<file path="src/rtl/iter_shifter.sv">
// Multi-cycle shifter: num << shamt built from repeated 5-bit (sl5) and 1-bit steps.
// Optional SHIFT_SRL_EN adds a dir port selecting a logical right shift.

module sl5 #(
    parameter int unsigned n = 32
) (
    input  logic [n-1:0] a,
    output logic [n-1:0] y
);
    assign y = a << 5;
endmodule

module iter_shifter #(
    parameter int unsigned n = 32
) (
    input  logic         clk,
    input  logic         reset,
    input  logic         start,
    input  logic [n-1:0] num,
    input  logic [4:0]   shamt,
`ifdef SHIFT_SRL_EN
    input  logic         dir,
`endif
    output logic         ready,
    output logic         busy,
    output logic         done,
    output logic [n-1:0] result
);
    typedef enum logic [1:0] {
        ST_IDLE  = 2'd0,
        ST_SHIFT = 2'd1,
        ST_DONE  = 2'd2
    } state_t;

    state_t       r_state, w_state_nxt;
    logic [n-1:0] r_acc, w_acc_nxt;
    logic [4:0]   r_cnt, w_cnt_nxt;
    logic [n-1:0] r_result;
    logic         r_ready, r_busy, r_done;
    logic [n-1:0] w_sl5, w_step5, w_step1;

    sl5 #(.n(n)) u_sl5 (
        .a (r_acc),
        .y (w_sl5)
    );

`ifdef SHIFT_SRL_EN
    logic r_dir_q, w_dir_nxt;

    assign w_step5 = r_dir_q ? (r_acc >> 5) : w_sl5;
    assign w_step1 = r_dir_q ? (r_acc >> 1) : (r_acc << 1);
`else
    assign w_step5 = w_sl5;
    assign w_step1 = r_acc << 1;
`endif

    // Next-state and datapath update
    always_comb begin
        w_state_nxt = r_state;
        w_acc_nxt   = r_acc;
        w_cnt_nxt   = r_cnt;
`ifdef SHIFT_SRL_EN
        w_dir_nxt   = r_dir_q;
`endif
        case (r_state)
            ST_IDLE, ST_DONE: begin
                if (start) begin
                    w_acc_nxt   = num;
                    w_cnt_nxt   = shamt;
`ifdef SHIFT_SRL_EN
                    w_dir_nxt   = dir;
`endif
                    w_state_nxt = (shamt != 5'd0) ? ST_SHIFT : ST_DONE;
                end else if (r_state == ST_DONE) begin
                    w_state_nxt = ST_IDLE;
                end
            end
            ST_SHIFT: begin
                if (r_cnt >= 5'd5) begin
                    w_acc_nxt = w_step5;
                    w_cnt_nxt = r_cnt - 5'd5;
                end else begin
                    w_acc_nxt = w_step1;
                    w_cnt_nxt = r_cnt - 5'd1;
                end
                if (w_cnt_nxt == 5'd0) begin
                    w_state_nxt = ST_DONE;
                end
            end
            default: w_state_nxt = ST_IDLE;
        endcase
    end

    // Status flags and result are registered from the next state
    always_ff @(posedge clk) begin
        if (reset) begin
            r_state  <= ST_IDLE;
            r_acc    <= '0;
            r_cnt    <= 5'd0;
            r_result <= '0;
            r_ready  <= 1'b1;
            r_busy   <= 1'b0;
            r_done   <= 1'b0;
`ifdef SHIFT_SRL_EN
            r_dir_q  <= 1'b0;
`endif
        end else begin
            r_state <= w_state_nxt;
            r_acc   <= w_acc_nxt;
            r_cnt   <= w_cnt_nxt;
            r_ready <= (w_state_nxt != ST_SHIFT);
            r_busy  <= (w_state_nxt == ST_SHIFT);
            r_done  <= (w_state_nxt == ST_DONE);
            if (w_state_nxt == ST_DONE) begin
                r_result <= w_acc_nxt;
            end
`ifdef SHIFT_SRL_EN
            r_dir_q <= w_dir_nxt;
`endif
        end
    end

    assign ready  = r_ready;
    assign busy   = r_busy;
    assign done   = r_done;
    assign result = r_result;
endmodule
</file>
<file path="config.mk">
export PLATFORM = asap7
export DESIGN_NAME = iter_shifter
export DESIGN_NICKNAME = d
export VERILOG_FILES = /design/src/rtl/iter_shifter.sv
export SDC_FILE = /design/constraint.sdc
export NUM_CORES = 1
export LEC_CHECK = 0
export BUFFER_PORTS_ARGS = -buffer_cell BUFx2_ASAP7_75t_R
export CORE_ASPECT_RATIO = 1.75
export CORE_UTILIZATION = 45
export CORNER = TC
export DETAILED_ROUTE_END_ITERATION = 12
export GPL_TIMING_DRIVEN = 0
export PLACE_DENSITY = 0.67
export SLEW_MARGIN = 10
export SYNTH_ARGS = -nofsm -noshare
export SYNTH_HDL_FRONTEND = slang
export SYNTH_SLANG_ARGS = --single-unit
</file>
<file path="constraint.sdc">
# times in ps, capacitances in fF
create_clock -name clk -period 620 [get_ports clk]
set_input_delay 93 -clock clk [delete_from_list [all_inputs] [get_ports clk]]
set_output_delay 93 -clock clk [all_outputs]
set_load 5 [all_outputs]
</file>
==> key figures, run 1 <==
Run status
  • Status: finished, final reports clean

Detailed routing
  • DR vias: 5354
  • WL M4: 122 um
  • Routed wire length: 1.730 mm
  • Wire per inst: 2.437 um
  • M2 WL: 576 um
  • Antenna Violating Nets Remaining: 0
  • M3 Wirelength: 961 um
  • Vias per cell: 7.541
  • Drt pass-1 iters: 4
  • DRC errors left: 0
  • Max layer used: M5
  • 1st-iter DRT viols: 107

Placed design
  • Dpl cell area: 73.06 sq um
  • GP Congestion: 0.5689
  • Port-buffer cells: 73
  • Post-detail-place hpwl: 1.315 mm
  • Placed cells: 694
  • Pre-CTS setup slack: 293.6 ps

Clock network
  • CTS max path bufs: 2
  • CTS tree: built
  • CTS HTree Levels: 3
  • Root buf cell: BUFx4
  • Clk pin slew, worst setup/hold paths: 25 ps
  • Post-cts resize count: 0
  • CTS Hold Bufs: 0
  • Postcts setup bufs: 0
  • # clock sinks: 72
  • Num CTS Buffers: 9
  • Clock Latency Late Sink: 65 ps

Floorplanning
  • FP Rows: 58
  • I/O pins: 75
  • Die area: 196.7 sq um
  • Starting Density: 45.85%
  • Die width: 11.04 um
  • Area of the core: 140.4 sq um
  • Die Ht: 17.82 um

Setup path
  • Crit Path Max Fanout: 8
  • RR Endpoint: result[19]
  • Critical path arrival: 195 ps
  • Delay-heaviest family, CP: buffers and inverters
  • Setup crit end: busy
  • Worst EP required: 527 ps
  • Reg2reg path depth: 5
  • R2R setup slack: 334 ps
  • RR Startpoint: r_cnt[3]
  • WS Path Type: reg -> out
  • CP cell instances: BUFx3 > INVx2 > BUFx2
  • Crit path capture type: output pin
  • Worst setup path startpoint: busy
  • Worst Path Buf+Inv: 3
  • Crit-path slowest cell: DFFHQNx1
  • Crit. path cell count: 3
  • Worst Setup Start Kind: flop
  • Critical Path Max Stage Delay: 52 ps

Power
  • Leakage: 68.33 nW
  • Sequential share of power: 42.2%
  • Net Sw Power: 0.1292 mW
  • Maximum VDD drop: 1.305 mV
  • Pwr/cell area: 5201 nW/um^2
  • Power Internal: 0.2601 mW
  • Sw Ratio: 33.19%
  • Combinational Power Share: 32.0%
  • Tot Pwr: 0.3894 mW
  • Clock power share: 25.8%

Logic synthesis
  • Yosys top cell by area: DFFHQNx1
  • Sequential share of the synthesized area: 32.62%
  • Synth top area share: 32.62%
  • Cell with the most instances after synthesis: DFFHQNx1
  • Total number of yosys warnings: 1
  • Post-synthesis cell count: 505
  • Syn Std Cell Area: 64.36 sq um
  • Total nets after synthesis: 545
  • Synth top area cells: DFFHQNx1 33%, OA21x2 9.0%, AO222x2 8.2%
  • Yosys cell types: 31
  • Ys flop type: DFFHQNx1
  • Top post-synthesis cells by count: 72 x DFFHQNx1, 70 x INVx1, 57 x OA21x2
  • Avg Inst Size Synth: 0.1274 sq um
  • #FFs+latches synth: 72
  • Async set or reset register ratio after synthesis: 0%

Layout
  • Final Net Count: 629
  • Antenna diodes: 0
  • Fill cell count: 799
  • Area Overhead vs Synth: 16.33%
  • Share of post-route cells with drive strength above 1: 46.63%
  • Non-filler instance count after layout: 710
  • Final instance area: 74.87 sq um

Timing
  • Slew Viols, Final: 0
  • Post-Route Setup TNS: 0 ps
  • RSZ-0062 raised after global routing: no
  • Tmin final: 287.8 ps
  • Peak Freq: 3475 MHz
  • Setup WS post-layout: 332.2 ps
  • Least-Margin Pin Slew: 109.6 ps
  • Finish-stage setup viols: 0
  • Fin. Hold Viols: 0
  • Clk_skew: 4.446 ps
  • Worst slew margin: 65.74%
  • Final period utilization: 46.42%

Global route
  • First-pass GRT wire length: 2.647 mm
  • GRT Util Overall: 10.63%
  • Vias in the first global route: 5145
  • Largest net degree at the start of global routing: 13
  • Gr ovfl total: 0

Min path
  • Hold Path Class: in -> reg

Flow run
  • Max cap viols: 0
## through the flow
| step | util [%] | hold slack, ps |
|---|---|---|
| 2_1_floorplan | - | 72.66 |
| 3_3_place_gp | 52.05 | 74.82 |
| 3_5_place_dp | 52.05 | 75.65 |
| 4_1_cts | 53.33 | 50.08 |
| 5_1_grt | 53.33 | 49.42 |
| 6_report | 53.33 | 50.37 |
## worst min path at each step
| stage | endpoint | startpoint | slack [ps] | depth (start not counted) |
|---|---|---|---|---|
| after floorplan | result[0] | result[0] | 73 | 2 |
| after global placement | result[0] | result[0] | 75 | 2 |
| after detailed placement | result[0] | result[0] | 76 | 2 |
| after CTS | r_acc[0] | num[0] | 50 | 3 |
| after global routing | r_acc[0] | num[0] | 49 | 3 |
| final | r_acc[0] | num[0] | 50 | 3 |
## worst min-delay path, cell delays in order
cell     delay, ps
BUFx2           16
AOI22x1         11
NOR2x1          10
## cell type report
class	count	area (sq um)	share of cell area [%]
Clock buffer	13	1.560	2.084
Multi-Input combinational cell	309	35.87	47.91
Buffer	52	4.272	5.706
Clock inverter	3	0.2479	0.3311
Tap cell	116	3.383	4.518
Timing Repair Buffer	73	5.322	7.108
Inverter	72	3.222	4.304
Sequential cell	72	21.00	28.04
## state kept, by name (all words and copies together), names as in the netlist
register and count:
r_state 1, r_cnt 5, r_acc 32, busy 1, result 32, ready 1
## cells in the final DEF (no fill, tap or decap), types with 4 or more instances in the layout
cell type  Yosys  layout
NAND2x1        4       4
AO22x1        26      26
OR3x1         33      33
AND2x2        10      10
AO21x1        30      30
AO222x2       30      30
OA21x2        57      57
BUFx4          0       9
BUFx3          5       5
AOI211x1      29      29
BUFx6f         5       5
NOR2x1        31      31
OA211x2       32      32
AND3x1         4       4
AOI21x1        4       4
BUFx2         41     114
DFFHQNx1      72      72
INVx1         70      70
## layer usage
metal | vias to the layer above | GRT usage, %
M1 | 2020 | -
M2 | 2900 | 20.10
M3 | 360 | 25.18
M4 | 74 | 2.186
M5 | 0 | 3.444
M6 | 0 | 0
M7 | - | 0
## cell families after synthesis
group | share of synthesized area [%]
xor gates and xnor gates | 0.2492
and+or+nand+nor | 12.66
DFF | 32.62
adders and majority gates | 0.2039
buffers and inverters | 11.64
AOI/OAI and AO/OA | 42.61
## power groups by stage
stage,logic [mW],clock network [mW],registers [mW]
after floorplan,0.103,0,0.168
after global placement,0.122,0,0.170
after detailed placement,0.123,0,0.170
after CTS,0.124,0.101,0.164
after global routing,0.129,0.105,0.165
final,0.125,0.100,0.164
Power figures use the tool's default switching activity.
==> run 2, diff against run 1 <==
--- a/config.mk
+++ b/config.mk
@@ -11,7 +11,7 @@
 export CORNER = TC
 export DETAILED_ROUTE_END_ITERATION = 12
 export GPL_TIMING_DRIVEN = 0
-export PLACE_DENSITY = 0.67
+export PLACE_DENSITY = 0.69
 export SLEW_MARGIN = 10
 export SYNTH_ARGS = -nofsm -noshare
 export SYNTH_HDL_FRONTEND = slang
==> constraint.sdc (replaced) <==
# times in ps, capacitances in fF
create_clock -name clk -period 250 [get_ports clk]
set_input_delay 37.5 -clock clk [delete_from_list [all_inputs] [get_ports clk]]
set_output_delay 37.5 -clock clk [all_outputs]
set_load 5 [all_outputs]
==> key figures, run 2 (synthesis results as in run 1) <==
Run status
  • Status: finished with violations (was finished, final reports clean)
  • Violated checks: negative setup slack

Global route
  • First-pass GRT wire length: 2.653 mm (was 2.647 mm)
  • Gr ovfl total: 0 (unchanged)
  • Largest net degree at the start of global routing: 13 (unchanged)
  • GRT Util Overall: 10.69% (was 10.63%)
  • Vias in the first global route: 5206 (was 5145)

Detailed routing
  • Vias per cell: 7.509 (was 7.541)
  • 1st-iter DRT viols: 120 (was 107)
  • Routed wire length: 1.777 mm (was 1.730 mm)
  • M3 Wirelength: 1.014 mm (was 961 um)
  • Wire per inst: 2.418 um (was 2.437 um)
  • WL M4: 138 um (was 122 um)
  • Drt pass-1 iters: 4 (unchanged)
  • Antenna Violating Nets Remaining: 0 (unchanged)
  • DR vias: 5519 (was 5354)
  • DRC errors left: 0 (unchanged)
  • M2 WL: 566 um (was 576 um)

Floorplanning
  • Die area: 196.7 sq um (unchanged)
  • Area of the core: 140.4 sq um (unchanged)
  • Starting Density: 45.85% (unchanged)
  • FP Rows: 58 (unchanged)
  • Die width: 11.04 um (unchanged)
  • I/O pins: 75 (unchanged)
  • Die Ht: 17.82 um (unchanged)

Timing
  • Setup WS post-layout: -16.68 ps (was 332.2 ps)
  • Least-Margin Pin Slew: 67.14 ps (was 109.6 ps)
  • WHS: 4.979 ps (was 50.37 ps)
  • Clk_skew: 4.024 ps (was 4.446 ps)
  • Slew Viols, Final: 0 (unchanged)
  • Tmin final: 266.7 ps
  • Finish-stage setup viols: 29 (was 0)
  • Worst slew margin: 79.02% (was 65.74%)
  • Post-Route Setup TNS: -356.7 ps (was 0 ps)
  • Peak Freq: 3750 MHz
  • Fin. Hold Viols: 0 (unchanged)
  • Final period utilization: 106.7%
  • RSZ-0062 raised after global routing: yes (was no)

Power
  • Power Internal: 0.6630 mW (was 0.2601 mW)
  • Clock power share: 24.9% (was 25.8%)
  • Pwr/cell area: 12700 nW/um^2 (was 5201 nW/um^2)
  • Sequential share of power: 41.1% (was 42.2%)
  • Leakage: 74.35 nW (was 68.33 nW)
  • Maximum VDD drop: 3.274 mV (was 1.305 mV)
  • Tot Pwr: 0.9917 mW (was 0.3894 mW)
  • Sw Ratio: 33.14% (was 33.19%)
  • Combinational Power Share: 34.0% (was 32.0%)
  • Net Sw Power: 0.3286 mW (was 0.1292 mW)

Clock network
  • Root buf cell: BUFx4 (unchanged)
  • CTS max path bufs: 2 (unchanged)
  • CTS tree: built (unchanged)
  • # clock sinks: 72 (unchanged)
  • Clk pin slew, worst setup/hold paths: 24 ps (was 25 ps)
  • CTS HTree Levels: 3 (unchanged)
  • Num CTS Buffers: 9 (unchanged)
  • Clock Latency Late Sink: 65 ps (about the same)

Setup path
  • Worst Setup Start Kind: flop (unchanged)
  • Setup crit end: result[20] (was busy)
  • R2R setup slack: -17 ps (was 334 ps)
  • CP most frequent cell: BUFx6f
  • Critical Path Max Stage Delay: 71 ps (was 52 ps)
  • Worst EP required: 311 ps (was 527 ps)
  • RR Endpoint: result[20] (was result[19])
  • Crit path capture type: flop (was output pin)
  • WS Path Type: reg -> reg (was reg -> out)
  • Delay-heaviest family, CP: compound AO/OA/AOI/OAI gates (was buffers and inverters)
  • Crit Path Max Fanout: 9 (was 8)
  • Reg2reg path depth: 6 (was 5)
  • CP cell instances: BUFx6f > INVx5 > OR5x2 > BUFx6f > AO222x2 > OA211x2 (was BUFx3 > INVx2 > BUFx2)
  • Crit-path slowest cell: OR5x2 (was DFFHQNx1)
  • Worst Path Buf+Inv: 3 (unchanged)
  • Worst setup path startpoint: r_state[1] (was busy)
  • RR Startpoint: r_state[1] (was r_cnt[3])
  • Crit. path cell count: 6 (was 3)
  • Critical path arrival: 328 ps (was 195 ps)

Layout
  • Area Overhead vs Synth: 21.30% (was 16.33%)
  • Final Net Count: 654 (was 629)
  • Most frequent cells in the layout: 108 x BUFx2, 71 x DFFHQNx1, 70 x INVx1 (was 114 x BUFx2, 72 x DFFHQNx1, 70 x INVx1)
  • Commonest non-fill, non-tap cell in the layout: BUFx2 (unchanged)
  • Share of post-route cells with drive strength above 1: 49.60% (was 46.63%)
  • Antenna diodes: 0 (unchanged)

Placed design
  • Post-detail-place hpwl: 1.312 mm (was 1.315 mm)
  • Port-buffer cells: 73 (unchanged)
  • Pre-CTS setup slack: -22.41 ps (was 293.6 ps)
  • GP Congestion: 0.5775 (was 0.5689)

Flow run
  • Max cap viols: 0 (unchanged)

Min path
  • Hold Path Class: in -> reg (unchanged)
  • Hold Path Depth: 2 (was 3)
==> run 2: cell types whose count changed in the layout (fill, tap and decap cells not counted), sizes merged <==
cell  before  now
BUF      138  163
==> run 2: power by group through the flow <==
stage	combinational [mW]	clock [mW]	sequential, mW
2_1_floorplan	0.255	0	0.417
3_3_place_gp	0.303	0	0.421
3_5_place_dp	0.306	0	0.421
4_1_cts	0.322	0.247	0.407
5_1_grt	0.349	0.257	0.408
6_report	0.338	0.247	0.407
==> run 2: repair_timing <==
item / in CTS / in global routing
endpoints found under the setup margin: 51 / 54
hold endpoints to repair: 4 / 0
resized for setup: 17 / 15
setup buffers: 9 / 9
pin swaps: 6 / 7
gates cloned: 2 / 2
hold buffers: 4 / 0
==> run 2: how the worst min path moves through the flow <==
stage | to | slack (ps) | startpoint
CTS | r_cnt[4] | 3 | shamt[4]
floorplan | r_cnt[0] | 45 | shamt[0]
global placement | r_acc[0] | 66 | num[0]
finish | r_cnt[4] | 5 | shamt[4]
detailed placement | r_acc[0] | 65 | num[0]
global route | r_cnt[4] | 1 | shamt[4]
==> run 2: area by class of cell <==
class | count | area, sq um
buffer | 52 | 4.753
clock buffer | 13 | 1.516
clock inverter | 3 | 0.2624
fill | 794 | 62.31
inverter | 72 | 3.222
multi-input combinational | 309 | 36.23
sequential | 72 | 21.01
tap | 116 | 3.383
timing repair buffer | 98 | 7.684
==> run 2: metrics by stage <==
stage / util (%) / cell area [sq um] / instances
2_1_floorplan: - / 64.40 / 505
6_report: 55.61 / 78.06 / 735
3_3_place_gp: 52.08 / 73.10 / 694
4_1_cts: 54.74 / 76.84 / 725
5_1_grt: 55.61 / 78.06 / 735
3_5_place_dp: 52.08 / 73.10 / 694
==> run 2: worst register-to-register path, stage by stage (launching register included) <==
cell	delay (ps)
DFFHQNx1	56
BUFx6f	21
INVx5	6
OR5x2	71
BUFx6f	32
AO222x2	45
OA211x2	32
==> run 2: layer usage <==
layer,global-route usage [%],part of all wire (%)
M7,0,0
M3,25.29,57
M6,0,0
M5,3.403,3.2
M2,20.01,32
M4,2.533,7.8
==> run 3, diff against run 2 <==
--- a/config.mk
+++ b/config.mk
@@ -6,7 +6,6 @@
 export NUM_CORES = 1
 export LEC_CHECK = 0
 export BUFFER_PORTS_ARGS = -buffer_cell BUFx2_ASAP7_75t_R
-export CORE_ASPECT_RATIO = 1.75
 export CORE_UTILIZATION = 45
 export CORNER = TC
 export DETAILED_ROUTE_END_ITERATION = 12
==> key figures, run 3 (synthesis results as in run 1) <==
Run status
  • Status: finished with violations (unchanged)
  • Violated checks: negative setup slack (unchanged)

Placed design
  • Pre-CTS setup slack: -22.99 ps (was -22.41 ps)
  • Port-buffer cells: 73 (unchanged)
  • GP Congestion: 0.5758 (was 0.5775)
  • Post-detail-place hpwl: 1.221 mm (was 1.312 mm)

Global route
  • Gr ovfl total: 0 (unchanged)
  • First-pass GRT wire length: 2.604 mm (was 2.653 mm)
  • Vias in the first global route: 5112 (was 5206)
  • GRT Util Overall: 10.67% (was 10.69%)
  • Largest net degree at the start of global routing: 11 (was 13)

Floorplanning
  • Die area: 194.8 sq um (was 196.7 sq um)
  • Area of the core: 137.9 sq um (was 140.4 sq um)
  • Starting Density: 46.66% (was 45.85%)
  • Die width: 13.96 um (was 11.04 um)
  • FP Rows: 43 (was 58)
  • I/O pins: 75 (unchanged)
  • Die Ht: 13.96 um (was 17.82 um)

Detailed routing
  • 1st-iter DRT viols: 157 (was 120)
  • Routed wire length: 1.686 mm (was 1.777 mm)
  • Vias per cell: 7.900 (was 7.509)
  • Wire per inst: 2.436 um (was 2.418 um)
  • DR vias: 5467 (was 5519)
  • DRC errors left: 0 (unchanged)
  • M2 WL: 623 um (was 566 um)
  • Antenna Violating Nets Remaining: 0 (unchanged)
  • Drt pass-1 iters: 4 (unchanged)
  • M3 Wirelength: 799 um (was 1.014 mm)
  • WL M4: 192 um (was 138 um)

Power
  • Combinational Power Share: 34.1% (was 34.0%)
  • Pwr/cell area: 12540 nW/um^2 (was 12700 nW/um^2)
  • Clock power share: 22.9% (was 24.9%)
  • Tot Pwr: 0.9476 mW (was 0.9917 mW)
  • Sequential share of power: 43.0% (was 41.1%)
  • Maximum VDD drop: 4.508 mV (was 3.274 mV)
  • Power Internal: 0.6383 mW (was 0.6630 mW)
  • Leakage: 71.26 nW (was 74.35 nW)
  • Net Sw Power: 0.3092 mW (was 0.3286 mW)
  • Sw Ratio: 32.63% (was 33.14%)

Layout
  • Fill cell count: 746 (was 794)
  • Antenna diodes: 0 (unchanged)
  • Area Overhead vs Synth: 17.44% (was 21.30%)
  • Final core occ: 54.80% (was 55.61%)
  • Final Net Count: 643 (was 654)
  • Most frequent cells in the layout: 115 x BUFx2, 71 x DFFHQNx1, 69 x INVx1 (was 108 x BUFx2, 71 x DFFHQNx1, 70 x INVx1)
  • Share of post-route cells with drive strength above 1: 48.68% (was 49.60%)
  • Commonest non-fill, non-tap cell in the layout: BUFx2 (unchanged)

Min path
  • Worst hold start: shamt[4] (unchanged)
  • Hold Path Class: in -> reg (unchanged)

Clock network
  • CTS HTree Levels: 3 (unchanged)
  • Root buf cell: BUFx4 (unchanged)
  • Clk pin slew, worst setup/hold paths: 21 ps (was 24 ps)
  • # clock sinks: 72 (unchanged)
  • CTS max path bufs: 2 (unchanged)
  • Clock Latency Late Sink: 64 ps (was 65 ps)
  • Num CTS Buffers: 9 (unchanged)
  • CTS tree: built (unchanged)

Timing
  • Fin. Hold Viols: 0 (unchanged)
  • Worst slew margin: 80.56% (was 79.02%)
  • Clk_skew: 3.242 ps (was 4.024 ps)
  • Final period utilization: 107.4% (was 106.7%)
  • Least-Margin Pin Slew: 62.20 ps (was 67.14 ps)
  • Peak Freq: 3725 MHz (was 3750 MHz)
  • Finish-stage setup viols: 33 (was 29)
  • Tmin final: 268.4 ps (was 266.7 ps)
  • Setup WS post-layout: -18.43 ps (was -16.68 ps)
  • Slew Viols, Final: 0 (unchanged)
  • RSZ-0062 raised after global routing: yes (unchanged)
  • WHS: 5.858 ps (was 4.979 ps)
  • Post-Route Setup TNS: -445.0 ps (was -356.7 ps)

Setup path
  • RR Endpoint: result[29] (was result[20])
  • Crit. path cell count: 6 (unchanged)
  • Setup crit end: result[29] (was result[20])
  • Delay-heaviest family, CP: simple AND/OR/NAND/NOR gates (was compound AO/OA/AOI/OAI gates)
  • Critical Path Max Stage Delay: 71 ps (about the same)
  • Worst Path Buf+Inv: 2 (was 3)
  • R2R setup slack: -18 ps (was -17 ps)
  • Worst Setup Start Kind: flop (unchanged)
  • Worst setup path startpoint: r_cnt[4] (was r_state[1])
  • Critical path arrival: 328 ps (about the same)
  • RR Startpoint: r_cnt[4] (was r_state[1])
  • Crit-path slowest cell: OR5x2 (unchanged)
  • Crit Path Max Fanout: 5 (was 9)
  • Worst EP required: 309 ps (was 311 ps)
  • Crit path capture type: flop (unchanged)
  • Reg2reg path depth: 6 (unchanged)
  • WS Path Type: reg -> reg (unchanged)
  • CP cell instances: BUFx6f > NAND2x2 > OR5x2 > BUFx3 > AO222x2 > OA211x2 (was BUFx6f > INVx5 > OR5x2 > BUFx6f > AO222x2 > OA211x2)

Flow run
  • Max cap viols: 0 (unchanged)
## run 3: changes by cell type in the layout (fill, tap and decap cells not counted)
cell	change
BUFx3	-12
BUFx2	+7
BUFx6f	-5
INVx3	-2
BUFx10	-1
BUFx4f	+1
INVx1	-1
INVx2	+1
INVx6	-1
## run 3: routing by layer
metal  vias to the layer above  share of wire [%]  global-route usage (%)
M1                        2046                  -                       -
M2                        2920                 37                   24.19
M3                         429                 47                   20.92
M4                          72                 11                   3.084
M5                           0                4.2                   3.876
M6                           0                  0                       0
M7                           -                  0                       0
## run 3: power groups by stage
stage | logic (mW) | registers, mW | clock network (mW)
after floorplan | 0.255 | 0.417 | 0
after global placement | 0.303 | 0.421 | 0
after detailed placement | 0.306 | 0.421 | 0
after CTS | 0.318 | 0.407 | 0.218
after global routing | 0.337 | 0.409 | 0.229
final | 0.323 | 0.407 | 0.217
## run 3: area by class of cell
type                    count  area [sq um]  area share [%]
multi-input cells         309         36.23           47.94
well taps                  86         2.508           3.318
repair buffers             87         6.546           8.661
plain buffers              52         4.593           6.076
flip-flops and latches     72         21.01           27.80
clock buffers              14         1.458           1.929
inverters                  72         3.237           4.282
## run 3: worst min-delay path by stage
stage / end / cells past startpoint / slack (ps)
floorplan: r_cnt[0] / 2 / 45
global placement: r_cnt[0] / 3 / 66
detailed placement: r_cnt[0] / 3 / 66
CTS: r_cnt[4] / 2 / 5
global route: r_cnt[4] / 2 / 2
finish: r_cnt[4] / 2 / 6
## run 3: what timing repair did
| item | 4_1_cts | 5_1_grt |
|---|---|---|
| setup buffers | 7 | 2 |
| setup endpoints to repair | 52 | 53 |
| hold endpoints to repair | 4 | 0 |
| gates resized for setup | 13 | 4 |
| hold buffers | 3 | 0 |
| cloned | 2 | 0 |
| pin swaps | 2 | 1 |
## run 3: through the flow
step | area (sq um) | instances
after detailed placement | 72.23 | 664
final | 75.58 | 692
after global placement | 72.23 | 664
after floorplan | 64.40 | 505
after CTS | 75.29 | 690
after global routing | 75.58 | 692
## run 3: worst reg2reg max path: stages, from the launching register on
cell	delay [ps]
DFFHQNx1	56
BUFx6f	21
NAND2x2	8
OR5x2	71
BUFx3	33
AO222x2	43
OA211x2	32
